## src/rtl/alu_op_sequencer_if.sv

```systemverilog
// Bundle between the ALU op sequencer and its scheduler, consumer and ALU.
// Optional flag outputs appear when ALU_OP_SEQUENCER_FLAGS_EN is defined.
interface alu_op_sequencer_if;
  logic        req_valid_in;
  logic        req_ready_out;
  logic [3:0]  req_cmd_in;
  logic [7:0]  req_a_in;
  logic [7:0]  req_b_in;
  logic [7:0]  alu_a_out;
  logic [7:0]  alu_b_out;
  logic [3:0]  alu_command_out;
  logic        alu_oe_out;
  logic [15:0] alu_d_in;
  logic        rsp_valid_out;
  logic        rsp_ready_in;
  logic [15:0] rsp_data_out;
  logic [3:0]  rsp_cmd_out;
  logic [15:0] ops_count_out;
`ifdef ALU_OP_SEQUENCER_FLAGS_EN
  logic        rsp_zero_out;
  logic        rsp_carry_out;
  logic        rsp_borrow_out;
`endif

  modport master (
    input  req_valid_in,
    input  req_cmd_in,
    input  req_a_in,
    input  req_b_in,
    input  alu_d_in,
    input  rsp_ready_in,
    output req_ready_out,
    output alu_a_out,
    output alu_b_out,
    output alu_command_out,
    output alu_oe_out,
    output rsp_valid_out,
    output rsp_data_out,
    output rsp_cmd_out,
`ifdef ALU_OP_SEQUENCER_FLAGS_EN
    output rsp_zero_out,
    output rsp_carry_out,
    output rsp_borrow_out,
`endif
    output ops_count_out
  );

  modport slave (
    output req_valid_in,
    output req_cmd_in,
    output req_a_in,
    output req_b_in,
    output alu_d_in,
    output rsp_ready_in,
    input  req_ready_out,
    input  alu_a_out,
    input  alu_b_out,
    input  alu_command_out,
    input  alu_oe_out,
    input  rsp_valid_out,
    input  rsp_data_out,
    input  rsp_cmd_out,
`ifdef ALU_OP_SEQUENCER_FLAGS_EN
    input  rsp_zero_out,
    input  rsp_carry_out,
    input  rsp_borrow_out,
`endif
    input  ops_count_out
  );
endinterface

```

## src/rtl/alu_op_sequencer.sv

```systemverilog
// Initiator for the 8-bit combinational ALU: request -> setup -> settle -> response.
// Define ALU_OP_SEQUENCER_FLAGS_EN to add zero/carry/borrow response flags.
module alu_op_sequencer #(
  parameter int SETTLE_CYCLES = 1
) (
  input logic                clk,
  input logic                rst,
  alu_op_sequencer_if.master bus
);

  typedef enum logic [1:0] {
    IDLE,
    SETUP,
    SETTLE,
    RESP
  } state_t;

  localparam logic [3:0] LAST = 4'(SETTLE_CYCLES - 1);

  localparam logic [3:0] C_ADD = 4'h0;
  localparam logic [3:0] C_INC = 4'h1;
  localparam logic [3:0] C_SUB = 4'h2;
  localparam logic [3:0] C_DEC = 4'h3;
  localparam logic [3:0] C_SHL = 4'h6;

  state_t      state;
  state_t      state_nxt;
  logic [3:0]  cnt;
  logic [3:0]  cnt_nxt;
  logic [7:0]  a_q;
  logic [7:0]  a_nxt;
  logic [7:0]  b_q;
  logic [7:0]  b_nxt;
  logic [3:0]  cmd_q;
  logic [3:0]  cmd_nxt;
  logic        oe_q;
  logic        oe_nxt;
  logic        valid_q;
  logic        valid_nxt;
  logic [15:0] data_q;
  logic [15:0] data_nxt;
  logic [3:0]  rcmd_q;
  logic [3:0]  rcmd_nxt;
  logic [15:0] ops_q;
  logic [15:0] ops_nxt;
`ifdef ALU_OP_SEQUENCER_FLAGS_EN
  logic        zero_q;
  logic        zero_nxt;
  logic        carry_q;
  logic        carry_nxt;
  logic        borrow_q;
  logic        borrow_nxt;
`endif

  always_comb begin
    state_nxt = state;
    cnt_nxt   = cnt;
    a_nxt     = a_q;
    b_nxt     = b_q;
    cmd_nxt   = cmd_q;
    oe_nxt    = oe_q;
    valid_nxt = valid_q;
    data_nxt  = data_q;
    rcmd_nxt  = rcmd_q;
    ops_nxt   = ops_q;
`ifdef ALU_OP_SEQUENCER_FLAGS_EN
    zero_nxt   = zero_q;
    carry_nxt  = carry_q;
    borrow_nxt = borrow_q;
`endif
    unique case (state)
      IDLE: begin
        if (bus.req_valid_in) begin
          a_nxt     = bus.req_a_in;
          b_nxt     = bus.req_b_in;
          cmd_nxt   = bus.req_cmd_in;
          state_nxt = SETUP;
        end
      end
      SETUP: begin
        oe_nxt    = 1'b1;
        cnt_nxt   = 4'd0;
        state_nxt = SETTLE;
      end
      SETTLE: begin
        if (cnt == LAST) begin
          data_nxt  = bus.alu_d_in;
          rcmd_nxt  = cmd_q;
          oe_nxt    = 1'b0;
          valid_nxt = 1'b1;
          state_nxt = RESP;
`ifdef ALU_OP_SEQUENCER_FLAGS_EN
          zero_nxt   = (bus.alu_d_in == 16'h0000);
          carry_nxt  = (cmd_q == C_ADD || cmd_q == C_INC ||
                        cmd_q == C_SHL) && bus.alu_d_in[8];
          borrow_nxt = (cmd_q == C_SUB || cmd_q == C_DEC) &&
                       bus.alu_d_in[15];
`endif
        end else begin
          cnt_nxt = cnt + 4'd1;
        end
      end
      RESP: begin
        if (bus.rsp_ready_in) begin
          valid_nxt = 1'b0;
          ops_nxt   = ops_q + 16'd1;
          state_nxt = IDLE;
        end
      end
      default: state_nxt = IDLE;
    endcase
  end

  always_ff @(posedge clk) begin
    if (rst) begin
      state   <= IDLE;
      cnt     <= 4'd0;
      a_q     <= 8'h00;
      b_q     <= 8'h00;
      cmd_q   <= 4'h0;
      oe_q    <= 1'b0;
      valid_q <= 1'b0;
      data_q  <= 16'h0000;
      rcmd_q  <= 4'h0;
      ops_q   <= 16'h0000;
`ifdef ALU_OP_SEQUENCER_FLAGS_EN
      zero_q   <= 1'b0;
      carry_q  <= 1'b0;
      borrow_q <= 1'b0;
`endif
    end else begin
      state   <= state_nxt;
      cnt     <= cnt_nxt;
      a_q     <= a_nxt;
      b_q     <= b_nxt;
      cmd_q   <= cmd_nxt;
      oe_q    <= oe_nxt;
      valid_q <= valid_nxt;
      data_q  <= data_nxt;
      rcmd_q  <= rcmd_nxt;
      ops_q   <= ops_nxt;
`ifdef ALU_OP_SEQUENCER_FLAGS_EN
      zero_q   <= zero_nxt;
      carry_q  <= carry_nxt;
      borrow_q <= borrow_nxt;
`endif
    end
  end

  // Ready is the only decoded output; held low while reset is asserted.
  assign bus.req_ready_out   = (state == IDLE) && !rst;
  assign bus.alu_a_out       = a_q;
  assign bus.alu_b_out       = b_q;
  assign bus.alu_command_out = cmd_q;
  assign bus.alu_oe_out      = oe_q;
  assign bus.rsp_valid_out   = valid_q;
  assign bus.rsp_data_out    = data_q;
  assign bus.rsp_cmd_out     = rcmd_q;
  assign bus.ops_count_out   = ops_q;
`ifdef ALU_OP_SEQUENCER_FLAGS_EN
  assign bus.rsp_zero_out    = zero_q;
  assign bus.rsp_carry_out   = carry_q;
  assign bus.rsp_borrow_out  = borrow_q;
`endif

endmodule
```

## src/flat_wrapper.sv

```systemverilog
// flat-port wrapper written by rule: the top's interface ports become plain ports
module alu_op_sequencer_flat 
#(
  parameter int SETTLE_CYCLES = 1
)
  (clk, rst, bus_req_valid_in, bus_req_cmd_in, bus_req_a_in, bus_req_b_in, bus_alu_d_in, bus_rsp_ready_in, bus_req_ready_out, bus_alu_a_out, bus_alu_b_out, bus_alu_command_out, bus_alu_oe_out, bus_rsp_valid_out, bus_rsp_data_out, bus_rsp_cmd_out, bus_ops_count_out);
  alu_op_sequencer_if bus_i ();
  input logic clk;
  input logic rst;
  input wire logic [$bits(bus_i.req_valid_in)-1:0] bus_req_valid_in;
  input wire logic [$bits(bus_i.req_cmd_in)-1:0] bus_req_cmd_in;
  input wire logic [$bits(bus_i.req_a_in)-1:0] bus_req_a_in;
  input wire logic [$bits(bus_i.req_b_in)-1:0] bus_req_b_in;
  input wire logic [$bits(bus_i.alu_d_in)-1:0] bus_alu_d_in;
  input wire logic [$bits(bus_i.rsp_ready_in)-1:0] bus_rsp_ready_in;
  output wire logic [$bits(bus_i.req_ready_out)-1:0] bus_req_ready_out;
  output wire logic [$bits(bus_i.alu_a_out)-1:0] bus_alu_a_out;
  output wire logic [$bits(bus_i.alu_b_out)-1:0] bus_alu_b_out;
  output wire logic [$bits(bus_i.alu_command_out)-1:0] bus_alu_command_out;
  output wire logic [$bits(bus_i.alu_oe_out)-1:0] bus_alu_oe_out;
  output wire logic [$bits(bus_i.rsp_valid_out)-1:0] bus_rsp_valid_out;
  output wire logic [$bits(bus_i.rsp_data_out)-1:0] bus_rsp_data_out;
  output wire logic [$bits(bus_i.rsp_cmd_out)-1:0] bus_rsp_cmd_out;
  output wire logic [$bits(bus_i.ops_count_out)-1:0] bus_ops_count_out;
  assign bus_i.req_valid_in = bus_req_valid_in;
  assign bus_i.req_cmd_in = bus_req_cmd_in;
  assign bus_i.req_a_in = bus_req_a_in;
  assign bus_i.req_b_in = bus_req_b_in;
  assign bus_i.alu_d_in = bus_alu_d_in;
  assign bus_i.rsp_ready_in = bus_rsp_ready_in;
  assign bus_req_ready_out = bus_i.req_ready_out;
  assign bus_alu_a_out = bus_i.alu_a_out;
  assign bus_alu_b_out = bus_i.alu_b_out;
  assign bus_alu_command_out = bus_i.alu_command_out;
  assign bus_alu_oe_out = bus_i.alu_oe_out;
  assign bus_rsp_valid_out = bus_i.rsp_valid_out;
  assign bus_rsp_data_out = bus_i.rsp_data_out;
  assign bus_rsp_cmd_out = bus_i.rsp_cmd_out;
  assign bus_ops_count_out = bus_i.ops_count_out;
  alu_op_sequencer #(.SETTLE_CYCLES(SETTLE_CYCLES)) u_core (.clk(clk), .rst(rst), .bus(bus_i));
endmodule
```

## config.mk

```make
export PLATFORM = asap7
export DESIGN_NAME = alu_op_sequencer_flat
export DESIGN_NICKNAME = d
export VERILOG_FILES = /design/src/rtl/alu_op_sequencer_if.sv /design/src/rtl/alu_op_sequencer.sv /design/src/flat_wrapper.sv
export SDC_FILE = /design/constraint.sdc
export NUM_CORES = 1
export LEC_CHECK = 0
export BUFFER_PORTS_ARGS = -buffer_cell BUFx2_ASAP7_75t_R
export CAP_MARGIN = 20
export CORE_UTILIZATION = 32
export CORNER = WC
export CTS_BUF_LIST = BUFx8_ASAP7_75t_R
export CTS_CLUSTER_SIZE = 30
export DETAILED_ROUTE_END_ITERATION = 8
export SLEW_MARGIN = 10
export SYNTH_ARGS = -nofsm -noshare
export SYNTH_HDL_FRONTEND = slang
export SYNTH_SLANG_ARGS = --single-unit
```

## constraint.sdc

```tcl
# times in ps, capacitances in fF
create_clock -name clk -period 500 [get_ports clk]
set_input_delay 50 -clock clk [delete_from_list [all_inputs] [get_ports clk]]
set_output_delay 50 -clock clk [all_outputs]
set_load 0.5 [all_outputs]
```

Word level (Yosys, flattened, before mapping)
Cells that the tools add are included.
{"block": "word_totals", "reg_bits": 64, "inputBits": 40, "out_inout_bits": 59, "elab_cells": 43}
{"block": "classes", "eq_ne": 7, "addsub": 2, "n_mux": 11, "n_reduce_logical": 13}
{"op": "adder 16 x 1 -> 16 bit, second input constant", "n": 1}
{"op": "AND reduction 2 bit", "n": 5}
{"op": "case mux 2 bit (4 select lines)", "n": 1}
{"op": "case mux 4 bit (2 select lines)", "n": 1}
{"op": "2-to-1 mux 2 bit", "n": 3}
{"op": "!= test 2 bit, second input constant", "n": 3}
{"op": "AND reduction 3 bit", "n": 2}
{"op": "adder 4 x 1 -> 4 bit, second input constant", "n": 1}
{"op": "equality test 2 bit, second input constant", "n": 2}
{"op": "logical NOT 4 bit", "n": 1}
{"op": "2-to-1 mux 4 bit", "n": 1}
{"op": "case mux 1 bit (2 select lines)", "n": 2}
{"op": "nonzero test 2 bit", "n": 2}
{"op": "2-to-1 mux 1 bit", "n": 3}
{"op": "equality test 2 x 1 -> 1 bit, second input constant", "n": 1}
{"op": "logical NOT 2 bit", "n": 1}
{"op": "!= test 2 x 1 -> 1 bit, second input constant", "n": 1}
{"op": "logical AND 1 bit", "n": 1}
{"op": "logical NOT 1 bit", "n": 1}

Longest topological paths before layout
Gate-level depths: netlist of the first run.
{"block": "depth", "word_depth": 3, "depth_mapped": 7, "depth_no_buf": 4}

Worst setup path before layout of the first run
Ideal clock, no wire load.
{"block": "synth_path", "path_kind": "register -> register", "start": "register u_core.ops_q[1], in the netlist u_core.bus.ops_count_out[1]", "end": "register u_core.ops_q[7], in the netlist u_core.bus.ops_count_out[7]", "setup_slack_ps": 127.8, "arrival_time_ps": 344.8, "stages_incl_launch_ff": 6, "n_path_buf": 1, "cell_sequence": "DFFHQNx1 OR5x1 OR4x1 OAI21x1 OA211x2 BUFx3"}
{"block": "synth_between", "elab_chain_cells": 1}
{"element": "from (decl)", "line": "alu_op_sequencer.sv:44", "rtl": "logic [15:0] ops_q;"}
{"element": "from (signal assigned)", "line": "alu_op_sequencer.sv:141", "rtl": "ops_q <= ops_nxt;"}
{"element": "adder 16 x 1 -> 16 bit", "line": "alu_op_sequencer.sv:106", "rtl": "ops_nxt = ops_q + 16'd1;"}
Every way passes these cells.
A chain may end at the register's enable or synchronous reset.

Final worst setup path of the first run
{"block": "layout_path", "start": "register u_core.state[0]", "end": "register u_core.cmd_q[0], in the netlist u_core.bus.alu_command_out[0]"}
{"block": "layout_between", "elab_chain_cells": 2}
{"element": "from (decl)", "line": "alu_op_sequencer.sv:26", "rtl": "state_t state;"}
{"element": "from (signal assigned)", "line": "alu_op_sequencer.sv:132", "rtl": "state <= state_nxt;"}
{"element": "logical NOT 2 bit", "line": "alu_op_sequencer.sv:71", "rtl": "unique case (state)"}
{"element": "AND reduction 2 bit (no source line)"}
{"element": "to (signal assigned)", "line": "alu_op_sequencer.sv:136", "rtl": "cmd_q <= cmd_nxt;"}
{"element": "to (decl)", "line": "alu_op_sequencer.sv:34", "rtl": "logic [3:0] cmd_q;"}
Every way passes these cells.

==> results of run 1 <==
-- cells by family after synthesis --
family	Yosys count
buffers and inverters	111
flip-flops	64
AND/OR/NAND/NOR	112
XOR/XNOR	4
AO/OA/AOI/OAI	66
-- stage by stage --
stage | area [um^2] | instances | util (%)
after floorplan | 43.8 | 357 | -
after global placement | 50.4 | 502 | 37.3
after detailed placement | 50.4 | 502 | 37.3
after CTS | 52.5 | 517 | 38.8
after global routing | 52.5 | 517 | 38.8
final | 52.5 | 517 | 38.8
-- where the power goes --
part / switching [mW] / internal, mW
clock: 0.0413 / 0.0592
sequential: 0.00520 / 0.130
combinational: 0.0168 / 0.0213
-- layout make-up --
type | instances | area [um^2] | area share (%)
Multi-Input combinational cell | 182 | 18.7 | 35.7
Sequential cell | 64 | 18.7 | 35.5
Timing Repair Buffer | 103 | 7.55 | 14.4
Inverter | 67 | 2.99 | 5.69
Tap cell | 86 | 2.51 | 4.77
Clock buffer | 11 | 1.92 | 3.66
Clock inverter | 4 | 0.175 | 0.333
-- metal layers --
layer | GRT usage [%] | vias up | part of all wire [%]
M1 | - | 1265 | -
M2 | 11.8 | 1560 | 44
M3 | 9.32 | 162 | 41
M4 | 3.18 | 61 | 8.9
M5 | 3.22 | 0 | 5.7
M6 | 0 | 0 | 0
M7 | 0 | - | 0
-- critical path, cell delays in order (launching register included) --
cell and delay, ps:
DFFHQNx1 122, INVx2 41, OR3x1 59, BUFx3 80, NAND2x1 35, OA211x2 44
-- sequential cells by signal, indices dropped and copies added, names as in the netlist --
register and flops:
u_core.bus.alu_a_out 8, u_core.bus.alu_command_out 4, u_core.bus.alu_b_out 8, u_core.state 2, u_core.bus.ops_count_out 16, u_core.cnt 4
u_core.bus.alu_oe_out 1, u_core.bus.rsp_data_out 16, u_core.bus.rsp_valid_out 1, u_core.bus.rsp_cmd_out 4
-- cell usage after synthesis --
library cell	number	area (um^2)
DFFHQNx1	64	18.7
INVx1	64	2.80
BUFx2	36	2.62
NAND2x1	29	2.54
OA211x2	28	3.27
OA21x2	25	2.55
AND2x2	20	1.75
NOR2x1	20	1.75
AND3x1	9	0.787
AND4x1	7	0.714
OR3x1	7	0.612
AO21x1	5	0.437
BUFx3	5	0.437
OA31x2	4	0.875
OR2x2	4	0.350
OR4x1	4	0.408
OR5x1	4	0.467
AND5x1	3	0.350
INVx2	3	0.175
OAI21x1	3	0.350
AND3x2	2	0.204
BUFx6f	2	0.292
NOR3x1	2	0.321
XNOR2x2	2	0.321
AO31x2	1	0.233
BUFx4f	1	0.117
OR4x2	1	0.117
XNOR2x1	1	0.175
XOR2x2	1	0.160
-- final timing paths --
| path | slack [ps] | endpoint | from |
|---|---|---|---|
| worst max-delay path | 88 | u_core.bus.alu_command_out[0] | u_core.state[0] |
| worst min-delay path | 24 | u_core.bus.alu_oe_out | rst |
| worst max register to register | 88 | u_core.bus.alu_command_out[0] | u_core.state[0] |
| worst min register to register | 100 | u_core.bus.alu_oe_out | u_core.bus.alu_oe_out |
==> impl_metrics.py, run 1 <==
metrics = {
    "run": {
        "cap_violations": 0,
    },
    "placed_design": {
        "dp_slack_ps": 88.7,
        "place_congestion": 0.540,
        "hpwl_um": 609,
        "io_buffer_count": 98,
    },
    "finish": {
        "diodes": 0,
        "mostFrequentLayoutCells": "BUFx2 (100), INVx1 (67), DFFHQNx1 (64), NAND2x1 (29), OA211x2 (28)",
        "final_common_cell": "BUFx2",
        "drive_gt1_share_pct": 47.8,
        "syn_to_final_growth_pct": 19.9,
        "fill_cells": 687,
        "nets": 467,
    },
    "global_routing": {
        "grt_pass1_wl_mm": 1.33,
        "grtUsageTotal_pct": 5.53,
        "grt-ovfl-total": 0,
        "grt_max_degree": 40,
        "grt_pass1_vias": 2934,
    },
    "cts": {
        "numCtsBuffers": 9,
        "cts_sinks": 64,
        "cts_hold_buf": 0,
        "cts_max_level": 3,
        "clkTransAtPathRegs_ps": 20,
        "cts_tree": "built",
        "cts-root-buf": "BUFx8",
        "cts_setup_buffers": 0,
        "clk-insertion-delay-late_ps": 74,
        "cts.repair.resized": 0,
        "ctsLongestPathBuffers": 2,
    },
    "logic_synthesis": {
        "yosys.area_share.xor_xnor_pct": 1.50,
        "ys_types": 29,
        "synth.cell_area_um2": 43.8,
        "synth_compound_area_share_pct": 17.6,
        "synth-seq-cells": 64,
        "ys.warnings.count": 1,
        "syn_inst": 357,
        "synth_fa_ha_area_share_pct": 0,
        "yosys.area_share.simple_pct": 23.6,
        "synth_nets": 397,
        "yosysSeqAreaShare_pct": 42.6,
        "synth_comb_area_leader": "simple AND/OR/NAND/NOR gates",
        "synth.avg_cell_area_um2": 0.123,
    },
    "timing": {
        "fmax_ghz": 2.42,
        "hold_ws_ps": 23.6,
        "final.setup.tns_ps": 0,
        "clock_skew_ps": 3.23,
        "fin_ws_ps": 87.5,
        "rsz0062_at_grt": "no",
        "period_share_pct": 82.5,
        "setup_viol_count_final": 0,
        "worst_pin_slew_ps": 169,
        "slew_headroom_pct": 47.3,
        "slew_violations": 0,
        "min_period_ps": 412,
        "finalHoldViolations": 0,
    },
    "pwr": {
        "power.leakage_nw": 703,
        "ir_drop_v": 0.00163,
        "p_total_mw": 0.274,
        "power_density_nw_per_um2": 5220,
    },
    "setup_path": {
        "rr_worst_depth": 5,
        "cp-end-kind": "flop",
        "cp_max_fo": 39,
        "crit_path_start_kind": "flop",
        "required_ps": 554,
        "worstSetupPathType": "reg2reg",
        "worstPathArrival_ps": 467,
    },
    "floorplanning": {
        "die_y_um": 13.7,
        "io_pins": 99,
        "row_count": 43,
        "die_w_um": 13.7,
        "start_util_pct": 32.4,
        "die-area_um2": 188,
        "fp.coreArea_um2": 135,
    },
    "route": {
        "vias_per_cell": 5.90,
        "wl_m3_um": 348,
        "vias": 3048,
        "wl_per_cell_um": 1.62,
        "m2Wirelength_um": 365,
        "drtPass1Iterations": 3,
        "drt-initial-drc-count": 42,
        "antenna_left": 0,
        "drc": 0,
        "drt-total-wl_um": 839,
        "wl_m4_um": 75,
    },
    "status": {
        "status": "finished clean",
    },
    "worst_hold_path": {
        "hold_class": "in2reg",
        "hold_path_depth": 3,
    },
}
(Power assumes the default switching activity.)
==> inputs of run 2 (changes only) <==
--- a/config.mk
+++ b/config.mk
@@ -5,6 +5,7 @@
 export SDC_FILE = /design/constraint.sdc
 export NUM_CORES = 1
 export LEC_CHECK = 0
+export ABC_AREA = 1
 export BUFFER_PORTS_ARGS = -buffer_cell BUFx2_ASAP7_75t_R
 export CAP_MARGIN = 20
 export CORE_UTILIZATION = 32
==> constraint.sdc (replaced) <==
# times in ps, capacitances in fF
create_clock -name clk -period 400 [get_ports clk]
set_input_delay 40 -clock clk [delete_from_list [all_inputs] [get_ports clk]]
set_output_delay 40 -clock clk [all_outputs]
set_load 0.5 [all_outputs]
==> impl_metrics.py, run 2 <==
metrics = {
    "cts": {
        "cts_sinks": 64,
        "ctsLongestPathBuffers": 2,
        "cts_max_level": 3,
        "clkTransAtPathRegs_ps": 21,
        "cts-root-buf": "BUFx8",
        "cts_hold_buf": 0,
        "cts_tree": "built",
        "cts_setup_buffers": 0,
        "clk-insertion-delay-late_ps": 75,
        "cts.repair.resized": 0,
        "numCtsBuffers": 9,
    },
    "placed_design": {
        "place_inst": 561,
        "place_congestion": 0.547,
        "io_buffer_count": 98,
        "hpwl_um": 673,
    },
    "finish": {
        "seq_area_um2": 18.7,
        "final_common_cell": "BUFx2",
        "nets": 524,
        "syn_to_final_growth_pct": 20.5,
        "diodes": 0,
        "finalNonFillerCells": 577,
        "mostFrequentLayoutCells": "BUFx2 (105), INVx1 (89), DFFHQNx1 (64), NAND2x1 (42), NOR2x1 (41)",
        "fill_cells": 731,
        "multi_input_area_um2": 21.0,
        "drive_gt1_share_pct": 40.1,
    },
    "route": {
        "vias": 3193,
        "drt-initial-drc-count": 27,
        "drt-total-wl_um": 859,
        "drtPass1Iterations": 3,
        "wl_per_cell_um": 1.49,
        "antenna_left": 0,
        "vias_per_cell": 5.53,
        "drc": 0,
    },
    "timing": {
        "min_period_ps": 367,
        "slew_headroom_pct": 63.0,
        "period_share_pct": 91.8,
        "rsz0062_at_grt": "no",
        "finalHoldViolations": 0,
        "setup_viol_count_final": 0,
        "clock_skew_ps": 4.05,
        "slew_violations": 0,
        "fmax_ghz": 2.72,
        "worst_pin_slew_ps": 118,
        "final.setup.tns_ps": 0,
    },
    "logic_synthesis": {
        "netlist.area_leader.share_pct": 39.6,
        "synth_nets": 441,
        "ys.warnings.count": 1,
        "synth_top_area_cell": "DFFHQNx1",
        "ys_types": 28,
        "synthTopCellsByCount": "INVx1 (89), DFFHQNx1 (64), NAND2x1 (42), NOR2x1 (41), BUFx2 (30)",
        "synth.cell_area_um2": 47.2,
        "yosysMostFrequentCell": "INVx1",
        "synth.avg_cell_area_um2": 0.118,
        "synthFlopType": "DFFHQNx1",
        "yosys-top-cells-area": "DFFHQNx1 (40%), INVx1 (8.3%), NAND2x1 (7.8%)",
        "synth-seq-cells": 64,
        "syn_inst": 401,
        "yosysSeqAreaShare_pct": 39.6,
        "async_reset_ff_share_pct": 0,
    },
    "global_routing": {
        "grt_pass1_vias": 3278,
        "grt-ovfl-total": 0,
        "grt_max_degree": 41,
        "grt_pass1_wl_mm": 1.41,
        "grtUsageTotal_pct": 5.61,
    },
    "pwr": {
        "power.leakage_nw": 728,
        "ir_drop_v": 0.00166,
        "power_density_nw_per_um2": 6110,
    },
    "setup_path": {
        "worstPathArrival_ps": 421,
        "r2r_setup_slack_ps": 33,
        "required_ps": 454,
        "worstSetupPathType": "reg2reg",
        "reg2reg_to": "u_core.bus.ops_count_out[10]",
        "crit_path_start_kind": "flop",
        "r2r-start": "u_core.bus.ops_count_out[0]",
        "cp_max_fo": 5,
        "rr_worst_depth": 8,
        "cp-end-kind": "flop",
    },
    "worst_hold_path": {
        "hold_end": "u_core.state[0]",
        "hold_class": "in2reg",
        "hold_path_depth": 3,
        "min_from": "bus_rsp_ready_in",
    },
    "floorplanning": {
        "die-area_um2": 200,
        "fp.coreArea_um2": 144,
        "die_w_um": 14.1,
        "row_count": 44,
        "die_y_um": 14.1,
        "start_util_pct": 32.8,
        "io_pins": 99,
    },
    "run": {
        "cap_violations": 0,
    },
    "status": {
        "status": "finished clean",
    },
}
## run 2: metal layers
metal / GRT usage (%) / part of all wire (%) / wire length (um)
M2: 11.6 / 41 / 353
M3: 9.88 / 42 / 359
M4: 3.04 / 11 / 92
M5: 3.34 / 6.2 / 53
M6: 0 / 0 / 0
M7: 0 / 0 / 0
## run 2: logic make-up after synthesis
| kind of cell | synth area share (%) |
|---|---|
| and+or+nand+nor | 27.9 |
| DFF | 39.6 |
| buffers and inverters | 15.8 |
| AOI/OAI and AO/OA | 16.7 |
## run 2: worst max-delay path, cell delays in order, from the launching register on
cell	delay (ps)
DFFHQNx1	92
NOR2x1	35
NAND2x1	38
NOR2x1	40
NAND2x2	42
NOR2x2	39
INVx3	19
OAI21x1	21
NOR2x2	18
## run 2: worst max-delay path by stage
stage                                      from                      endpoint  slack, ps
detailed placement  u_core.bus.ops_count_out[1]  u_core.bus.ops_count_out[10]         28
finish              u_core.bus.ops_count_out[0]  u_core.bus.ops_count_out[10]         33
floorplan                       u_core.state[0]  u_core.bus.ops_count_out[10]         35
global route        u_core.bus.ops_count_out[1]  u_core.bus.ops_count_out[10]         14
CTS                 u_core.bus.ops_count_out[1]  u_core.bus.ops_count_out[10]         31
global placement    u_core.bus.ops_count_out[0]  u_core.bus.ops_count_out[10]         37
## run 2: through the flow
step / setup slack, ps / hold slack (ps) / instance area (um^2) / total power [mW] / util, %
after floorplan: 34.8 / 53.1 / 47.2 / 0.214 / -
after global placement: 37.3 / 84.2 / 54.7 / 0.225 / 38.0
after detailed placement: 27.8 / 85.7 / 54.7 / 0.225 / 38.0
after CTS: 30.6 / 12.1 / 56.8 / 0.351 / 39.5
after global routing: 14.3 / 11.9 / 56.8 / 0.361 / 39.5
final: 32.8 / 14.5 / 56.8 / 0.347 / 39.5
## run 2: layout make-up
cell class	instances	area share [%]
clock buffers	10	3.08
clock inverters	6	0.744
inverters	95	7.77
multi-input cells	206	37.0
flip-flops and latches	64	32.8
well taps	88	4.52
repair buffers	108	14.0
## run 2: power by group
| part | switching (mW) | total [mW] | internal (mW) |
|---|---|---|---|
| clock | 0.0571 | 0.128 | 0.0705 |
| sequential | 0.00459 | 0.167 | 0.162 |
| combinational | 0.0251 | 0.0527 | 0.0271 |
| total | 0.0868 | 0.347 | 0.260 |
